--- src/rtl/code_tx_pkg.sv ---
// Shared types for the code sequence transmitter.
//   tx_state_t : transmitter FSM states (IDLE, SEND, DONE)
//   symbol_t   : one 2-bit symbol, {x1,x0}
//   IDLE_SYM   : value driven on x1/x0 when no symbol is being sent
package code_tx_pkg;

   typedef enum logic [1:0] {
      IDLE = 2'd0,
      SEND = 2'd1,
      DONE = 2'd2
   } tx_state_t;

   typedef logic [1:0] symbol_t;

   localparam symbol_t IDLE_SYM = 2'b00;

endpackage

--- src/rtl/code_symbol_mem.sv ---
// DEPTH x 2-bit symbol register file.
//   clk, reset : clock, asynchronous active-high clear of every entry
//   we         : write strobe (already qualified by the caller)
//   wr_addr    : write address; addresses >= DEPTH are ignored
//   wr_data    : symbol to store
//   rd_addr    : read address
//   rd_data    : combinational read of mem[rd_addr]
module code_symbol_mem
   import code_tx_pkg::*;
#(
   parameter int DEPTH = 8
) (
   input  logic                     clk,
   input  logic                     reset,
   input  logic                     we,
   input  logic [$clog2(DEPTH)-1:0] wr_addr,
   input  symbol_t                  wr_data,
   input  logic [$clog2(DEPTH)-1:0] rd_addr,
   output symbol_t                  rd_data
);

   symbol_t mem [DEPTH];

   // NOTE: this is a small flop array, not a RAM macro, so it can take the
   // asynchronous clear; a reset mid-transmission must leave every symbol at 00.
   always_ff @(posedge clk or posedge reset) begin
      if (reset) begin
         for (int i = 0; i < DEPTH; i++) mem[i] <= IDLE_SYM;
      end else if (we && (int'(wr_addr) < DEPTH)) begin
         mem[wr_addr] <= wr_data;
      end
   end

   assign rd_data = mem[rd_addr];

endmodule

--- src/rtl/code_sequence_tx.sv ---
// Programmable 2-bit symbol sequence transmitter.
// A host loads up to DEPTH symbols, then pulses start with len/hold; the block
// plays the symbols on x1/x0, each for hold+1 cycles, then pulses done.
//   clk, reset        : clock, asynchronous active-high reset
//   wr_en/addr/data   : symbol memory write port (honoured only in IDLE)
//   len               : symbols to send (1..DEPTH), sampled on accepted start
//   hold              : extra cycles per symbol, sampled on accepted start
//   start, abort      : begin / cancel a transmission
//   x1, x0, sym_valid : current symbol and its qualifier
//   busy, done, err   : in progress, completion pulse, illegal-len pulse
// All outputs are registered.
module code_sequence_tx
   import code_tx_pkg::*;
#(
   parameter int DEPTH  = 8,
   parameter int HOLD_W = 4
) (
   input  logic                     clk,
   input  logic                     reset,
   input  logic                     wr_en,
   input  logic [$clog2(DEPTH)-1:0] wr_addr,
   input  logic [1:0]               wr_data,
   input  logic [$clog2(DEPTH):0]   len,
   input  logic [HOLD_W-1:0]        hold,
   input  logic                     start,
   input  logic                     abort,
   output logic                     x1,
   output logic                     x0,
   output logic                     sym_valid,
   output logic                     busy,
   output logic                     done,
   output logic                     err
);

   localparam int AW = $clog2(DEPTH);
   localparam int LW = AW + 1;

   tx_state_t         state;
   logic [AW-1:0]     idx;
   logic [HOLD_W-1:0] cnt;
   logic [LW-1:0]     len_q;
   logic [HOLD_W-1:0] hold_q;

   logic              len_ok;
   logic              accept;
   logic              last;
   logic              mem_we;
   logic [AW-1:0]     rd_addr;
   symbol_t           rd_data;

   assign len_ok = (len != '0) && (len <= LW'(DEPTH));
   // abort wins over start in IDLE, so an aborted start is neither accepted nor an error
   assign accept = (state == IDLE) && start && !abort && len_ok;
   // idx is widened so len_q = DEPTH compares without wrapping
   assign last   = (({1'b0, idx} + 1'b1) == len_q);
   assign mem_we = wr_en && (state == IDLE) && !accept;

   // Address the symbol that will be on x1/x0 after the coming edge, so the
   // outputs can be loaded straight into flops.
   // NOTE: rd_addr is given a default before any branch so no path leaves it
   // unassigned, which would otherwise infer a latch.
   always_comb begin
      rd_addr = idx;
      if (state == IDLE)
         rd_addr = '0;
      else if ((state == SEND) && (cnt == '0) && !last)
         rd_addr = idx + 1'b1;
   end

   code_symbol_mem #(.DEPTH(DEPTH)) u_mem (
      .clk     (clk),
      .reset   (reset),
      .we      (mem_we),
      .wr_addr (wr_addr),
      .wr_data (wr_data),
      .rd_addr (rd_addr),
      .rd_data (rd_data)
   );

   // NOTE: every state and output flop here uses non-blocking assignment so
   // all of them update together from the values seen before the edge.
   always_ff @(posedge clk or posedge reset) begin
      if (reset) begin
         state     <= IDLE;
         idx       <= '0;
         cnt       <= '0;
         len_q     <= '0;
         hold_q    <= '0;
         {x1, x0}  <= IDLE_SYM;
         sym_valid <= 1'b0;
         busy      <= 1'b0;
         done      <= 1'b0;
         err       <= 1'b0;
      end else begin
         done <= 1'b0;
         err  <= 1'b0;
         case (state)
            IDLE: begin
               if (accept) begin
                  state     <= SEND;
                  idx       <= '0;
                  cnt       <= hold;
                  len_q     <= len;
                  hold_q    <= hold;
                  {x1, x0}  <= rd_data;
                  sym_valid <= 1'b1;
                  busy      <= 1'b1;
               end else if (start && !abort) begin
                  err <= 1'b1;
               end
            end
            SEND: begin
               if (abort) begin
                  state     <= IDLE;
                  idx       <= '0;
                  cnt       <= '0;
                  {x1, x0}  <= IDLE_SYM;
                  sym_valid <= 1'b0;
                  busy      <= 1'b0;
               end else if (cnt != '0) begin
                  cnt <= cnt - 1'b1;
               end else if (!last) begin
                  idx      <= idx + 1'b1;
                  cnt      <= hold_q;
                  {x1, x0} <= rd_data;
               end else begin
                  state     <= DONE;
                  {x1, x0}  <= IDLE_SYM;
                  sym_valid <= 1'b0;
                  done      <= 1'b1;
               end
            end
            DONE: begin
               // Abort here lands in the same place as normal completion.
               state <= IDLE;
               idx   <= '0;
               busy  <= 1'b0;
            end
            default: begin
               state     <= IDLE;
               {x1, x0}  <= IDLE_SYM;
               sym_valid <= 1'b0;
               busy      <= 1'b0;
            end
         endcase
      end
   end

endmodule

--- config.mk ---
export PLATFORM = ihp-sg13g2
export DESIGN_NAME = code_sequence_tx
export DESIGN_NICKNAME = d
export VERILOG_FILES = /design/src/rtl/code_tx_pkg.sv /design/src/rtl/code_symbol_mem.sv /design/src/rtl/code_sequence_tx.sv
export SDC_FILE = /design/constraint.sdc
export NUM_CORES = 1
export LEC_CHECK = 0
export ABC_CLOCK_PERIOD_IN_PS = 1850
export CAP_MARGIN = 15
export CORE_MARGIN = 35
export CORE_UTILIZATION = 40
export DETAILED_ROUTE_END_ITERATION = 8
export DONT_BUFFER_PORTS = 1
export GPL_ROUTABILITY_DRIVEN = 1
export SETUP_SLACK_MARGIN = 0.02
export SLEW_MARGIN = 20
export SYNTH_ARGS = -nofsm -noshare
export SYNTH_HDL_FRONTEND = slang
export SYNTH_HIERARCHICAL = 1
export SYNTH_SLANG_ARGS = --single-unit
--- constraint.sdc ---
create_clock -name clk -period 1.85 [get_ports clk]
set_clock_uncertainty 0.05 [all_clocks]
set_input_delay 0 -clock clk [delete_from_list [all_inputs] [get_ports clk]]
set_output_delay 0 -clock clk [all_outputs]
set_load 0.01 [all_outputs]
==> flow_summary.toml, run 1 <==
[floorplan]
core_um2 = 9300
row_count = 25
start_util_pct = 42.0
ioPinCount = 24
die_h_um = 169
nWellTaps = 0
die_x_um = 169
die-area_um2 = 28500

[setup_path]
cpMaxStageDelayCell = "dfrbpq_2"
path_cells = "nor2_2 -> mux2_1 -> a221oi_1 -> o21ai_1 -> or4_1 -> nand3_1 -> buf_4 -> mux4_1 -> mux2_1 -> nand2_2 -> o21ai_1"
startpoint_type = "flop"
slowest_delay_ns = 0.23
crit_fanout = 5
worstPathArrival_ns = 1.78
crit_required_ns = 1.91
crit_type = "reg2reg"
worst_setup_path_end_kind = "flop"

[yosys]
netlist_area_um2 = 3910
synth_compound_area_share_pct = 7.05
synth_nets = 223
synthDominantCellAreaShare_pct = 48.9
netlist_instances = 205
yosys.area.top_type = "dfrbpq_1"
yosysWarnings = 4
yosysUniqueCellTypes = 38
avgSynthCellArea_um2 = 19.1
synthXorXnorAreaFrac_pct = 1.86
ys_top_cells_by_area = "dfrbpq_1 49%, mux2_1 14%, nand2_1 4.3%"
synth_comb_area_leader = "simple AND/OR/NAND/NOR gates"
ys_ff_latch = 39
synth-simple-area-share_pct = 18.8
seq_area_frac_synth_pct = 48.9
synth_mux_area_share_pct = 18.3
synth_ff_type = "dfrbpq_1"

[timing]
setup-tns-final_ns = 0
setup_viol = 0
hold_viol = 0
rsz0062_at_grt = "yes"
slew_violations = 0
drv_fanout = 0
slew_headroom_pct = 89.3
tightest_slew_ns = 0.267
finalCritPeriodShare_pct = 93.2
fin_crit_ns = 1.73
max_freq_mhz = 580
fin_ws_ns = 0.125

[cts]
insertion_delay_ns = 0.23
cts_buffers = 9
root_buffer = "buf_4"
clockBufferDepth = 2
clkSlewWorstSetupHoldPaths_ns = 0.04
cts.htree.levels = 3
cts_tree = "built"
cts_sinks = 39

[layout]
drive_gt1_share_pct = 11.1
final-seq-area_um2 = 1920
diodes = 0
n_fill_cell = 548
fin_nets = 272
multi_input_comb_area_um2 = 1810
fin_util_pct = 47.9
area_delta_synth_final_pct = 13.9

[place]
portBuffers = 0
dp_hpwl_um = 5360
dpl_worst_slack_ns = 0.00357
finalWeightedCongestion = 0.485

[power_and_ir_drop]
peakVddDrop_v = 0.00619
leakage_nw = 328
power_density_nw_per_um2 = 662

[drt]
wl_metal3_um = 2870
drt_wl_total_um = 7120
metal4_length_um = 125
viasPerCell = 6.42
dr.pass1.iters = 4
final_antenna_net_count = 0
drt-initial-drc-count = 60
remaining_drc_errors = 0
wl_metal2_um = 4130
wire_per_inst_um = 28.2
dr_total_vias = 1625

[global_routing]
grt_overflow = 0
first_global_vias = 1685
grt_max_degree = 9
gr-usage-all-layers_pct = 3.46
grt_pass1_wl_um = 11000
grt_antenna_before_repair = 0

[job]
cap_viol_max_count = 0

[min_path]
hold_class = "in2async"

[run_status]
outcome = "finished, final reports clean"
-- final timing paths --
check / startpoint / depth (start not counted) / slack, ns / to
worst max-delay path: len_q[1] / 11 / 0.12 / x0
worst min-delay path: reset / 1 / 0.008 / cnt[0]
worst max register to register: len_q[1] / 11 / 0.12 / x0
worst min register to register: u_mem/mem[1] / 1 / 0.27 / u_mem/mem[1]
max in group asynchronous: reset / 3 / 1.12 / u_mem/mem[0]
min in group clk: wr_en / 3 / 0.07 / u_mem/mem[13]
-- flip-flops by register name, summed over array words and instances (netlist names) --
| signal | flops |
|---|---|
| idx | 3 |
| done | 1 |
| hold_q | 4 |
| sym_valid | 1 |
| x1 | 1 |
| state | 2 |
| len_q | 4 |
| cnt | 4 |
| x0 | 1 |
| err | 1 |
| u_mem/mem | 16 |
| busy | 1 |
-- kinds of logic after synthesis --
logic type,Yosys count
buf+inv,19
simple gates,79
compound gates,28
xor+xnor,5
mux,35
flops,39
-- cell usage after synthesis (all sizes together) (5+ instances only) --
master and instances:
nor3 9, inv 11, nand2 24, nor2 11, o21ai 17, buf 8
a21oi 5, mux2 31, nand3 8, nor4 5, dfrbpq 39
-- routing by layer --
layer	track usage (%)	vias to the layer above	share of wire, %
Metal2	8.83	735	58
Metal4	0	0	1.8
Metal3	5.38	32	40
Metal5	0	-	0
Metal1	-	858	-
-- critical path, delay by kind of cell (launching register included) --
kind,cells,cell delay [ns]
multiplexers,3,0.47
AO/OA/AOI/OAI,3,0.43
AND/OR/NAND/NOR,4,0.31
flip-flops,1,0.23
buffers and inverters,1,0.12
-- repair_timing --
action                                 in CTS  in global routing
gates resized for setup                     0                  7
setup endpoints to repair                   2                  2
pin swaps                                   2                  5
hold buffers                               20                  0
endpoints found under the hold margin      38                  0
setup buffers                               3                  3
-- stage by stage --
step	cells	cell area [um2]	hold slack, ns	power, mW
2_1_floorplan	205	3910	0.0779	2.37
3_3_place_gp	217	3920	0.0837	2.52
3_5_place_dp	217	3920	0.0834	2.53
4_1_cts	250	4410	0.00964	2.95
5_1_grt	253	4450	0.0251	3.10
6_report	253	4450	0.00805	2.95
-- report_power, final --
group          internal [mW]  switching [mW]
registers               1.64           0.197
logic                  0.421           0.327
clock network          0.180           0.187
-- layout by cell type (no fill, tap or decap) --
cell type       n
a221oi_1        1
xor2_1          3
nor2_2          2
nand3b_1        1
o21ai_1        17
dfrbpq_2        4
nor2b_2         1
inv_2           1
a22oi_1         4
nand4_1         3
dlygate4sd3_1  20
or4_1           1
a21o_1          1
mux2_1         31
nand2b_1        4
dfrbpq_1       35
buf_2           1
nor4_2          2
buf_1          23
nand2_2         2
a21oi_1         4
or3_1           2
xnor2_1         2
mux4_1          4
and3_1          2
or2_2           2
or2_1           1
nor3_1          8
nand3_1         8
nor3_2          1
nor2_1          9
inv_1          11
nor2b_1         3
nand2_1        22
and2_1          2
a21oi_2         1
buf_4          11
nor4_1          3
-- layout make-up --
class                           instances  area share [%]
Multi-Input combinational cell        147            40.5
Inverter                               11            1.39
Clock inverter                          1           0.122
Timing Repair Buffer                   46            11.9
Clock buffer                            9            2.93
Sequential cell                        39            43.1
Power figures use the tool's default switching activity.
==> inputs of run 2 (changes only) <==
==> constraint.sdc (replaced) <==
create_clock -name clk -period 1.85 [get_ports clk]
set_clock_uncertainty 0.05 [all_clocks]
set_input_delay 0.0925 -clock clk [delete_from_list [all_inputs] [get_ports clk]]
set_output_delay 0.0925 -clock clk [all_outputs]
set_load 0.01 [all_outputs]
==> run 2 against run 1 <==
Net effect: critical endpoint unchanged; largest cell class unchanged; count of clock-buffer cells in the layout did not move; first-iteration DRC count rose by 3.3%; highest routed layer unchanged; fmax rose by 0.21%.
==> flow_summary.toml, run 2 (synthesized netlist as in run 1, its figures left out) <==
[global_routing]
grt_pass1_wl_um = 10800
first_global_vias = 1643
grt_antenna_before_repair = 0
gr-usage-all-layers_pct = 3.40
grt_max_degree = 9
grt_overflow = 0

[drt]
viasPerCell = 6.45
metal4_length_um = 112
wire_per_inst_um = 28.3
wl_metal2_um = 4040
dr_total_vias = 1594
dr.pass1.iters = 4
drt_wl_total_um = 7000
drt-initial-drc-count = 62
remaining_drc_errors = 0
wl_metal3_um = 2850
final_antenna_net_count = 0

[layout]
fin_util_pct = 46.8
area_delta_synth_final_pct = 11.4
n_fill_cell = 552
most-common-layout-cells = "35 x dfrbpq_1, 31 x mux2_1, 23 x buf_1"
largest_reg_flops = 16
diodes = 0
finalNonFillerCells = 247
regMostFlops = "u_mem/mem"
fin_nets = 266
drive_gt1_share_pct = 11.3
final_common_cell = "dfrbpq_1"

[timing]
max_freq_mhz = 581
slew_headroom_pct = 89.8
drv_fanout = 0
slew_violations = 0
fin_crit_ns = 1.72
tightest_slew_ns = 0.256
setup_viol = 0
finalCritPeriodShare_pct = 93.1
rsz0062_at_grt = "yes"
setup-tns-final_ns = 0
hold_viol = 0

[power_and_ir_drop]
power_density_nw_per_um2 = 670
power_mw = 2.92
peakVddDrop_v = 0.00619
leakage_nw = 332

[cts]
cts_sinks = 39
insertion_delay_ns = 0.23
cts_tree = "built"
clkSlewWorstSetupHoldPaths_ns = 0.04
root_buffer = "buf_4"
clockBufferDepth = 2
cts_buffers = 9
cts.htree.levels = 3

[place]
finalWeightedCongestion = 0.485
post-place-cells = 217
portBuffers = 0
dp_hpwl_um = 5360

[setup_path]
startpoint_type = "flop"
worst_setup_path_end_kind = "flop"
reg2reg_from = "len_q[1]"
crit_required_ns = 1.91
critPathLaunch = "len_q[1]"
worstPathArrival_ns = 1.78
crit_type = "reg2reg"
crit_fanout = 5

[min_path]
hold_class = "in2reg"
hp-start = "hold[1]"

[run_status]
outcome = "finished, final reports clean"

[floorplan]
die_h_um = 169
die_x_um = 169
row_count = 25
start_util_pct = 42.0
nWellTaps = 0
core_um2 = 9300
ioPinCount = 24
die-area_um2 = 28500

[job]
cap_viol_max_count = 0
-- run 2: layout make-up --
cell class / count / area (um2) / area share (%)
flip-flops and latches: 39 / 1920 / 44.0
inverters: 11 / 61.7 / 1.42
clock inverters: 1 / 5.44 / 0.125
multi-input cells: 147 / 1810 / 41.5
repair buffers: 40 / 434 / 9.96
clock buffers: 9 / 131 / 3.00
-- run 2: repair_timing --
item,CTS,global route
gates resized for setup,0,7
pin swaps,2,5
cloned,0,0
setup buffers,3,3
endpoints found under the hold margin,25,3
setup endpoints to repair,2,2
hold buffers,12,2
-- run 2: routing by layer --
metal | vias to the layer above | share of wire [%] | track usage [%]
Metal2 | 720 | 58 | 8.58
Metal3 | 24 | 41 | 5.35
Metal1 | 850 | - | -
Metal4 | 0 | 1.6 | 0
Metal5 | - | 0 | 0
-- run 2: where the power goes --
group | internal (mW) | switching, mW
Sequential | 1.64 | 0.197
Combinational | 0.403 | 0.318
Clock | 0.180 | 0.185
-- run 2: critical path, cell delays in order (launching register included) --
cell and delay, ns:
dfrbpq_2 0.22, nor2_2 0.04, mux2_1 0.11, a221oi_1 0.22, o21ai_1 0.16, or4_1 0.19
nand3_1 0.05, buf_4 0.11, mux4_1 0.22, mux2_1 0.13, nand2_2 0.03, o21ai_1 0.05
-- run 2: stage by stage --
step | setup slack (ns) | instance area (um2) | hold slack (ns)
final | 0.129 | 4350 | 0.0258
after global routing | 0.00561 | 4350 | 0.00698
after CTS | 0.0877 | 4280 | 0.00767
after detailed placement | 0.00357 | 3920 | 0.176
after global placement | 0.0305 | 3920 | 0.176
after floorplan | 0.0355 | 3910 | 0.170
-- run 2: final timing paths --
check	cells past startpoint	to	slack, ns
worst max-delay path	11	x0	0.13
worst min-delay path	3	cnt[1]	0.03
worst max register to register	11	x0	0.13
worst min register to register	1	u_mem/mem[9]	0.27
max in group asynchronous	2	len_q[2]	1.36
min in group asynchronous	1	u_mem/mem[2]	0.04
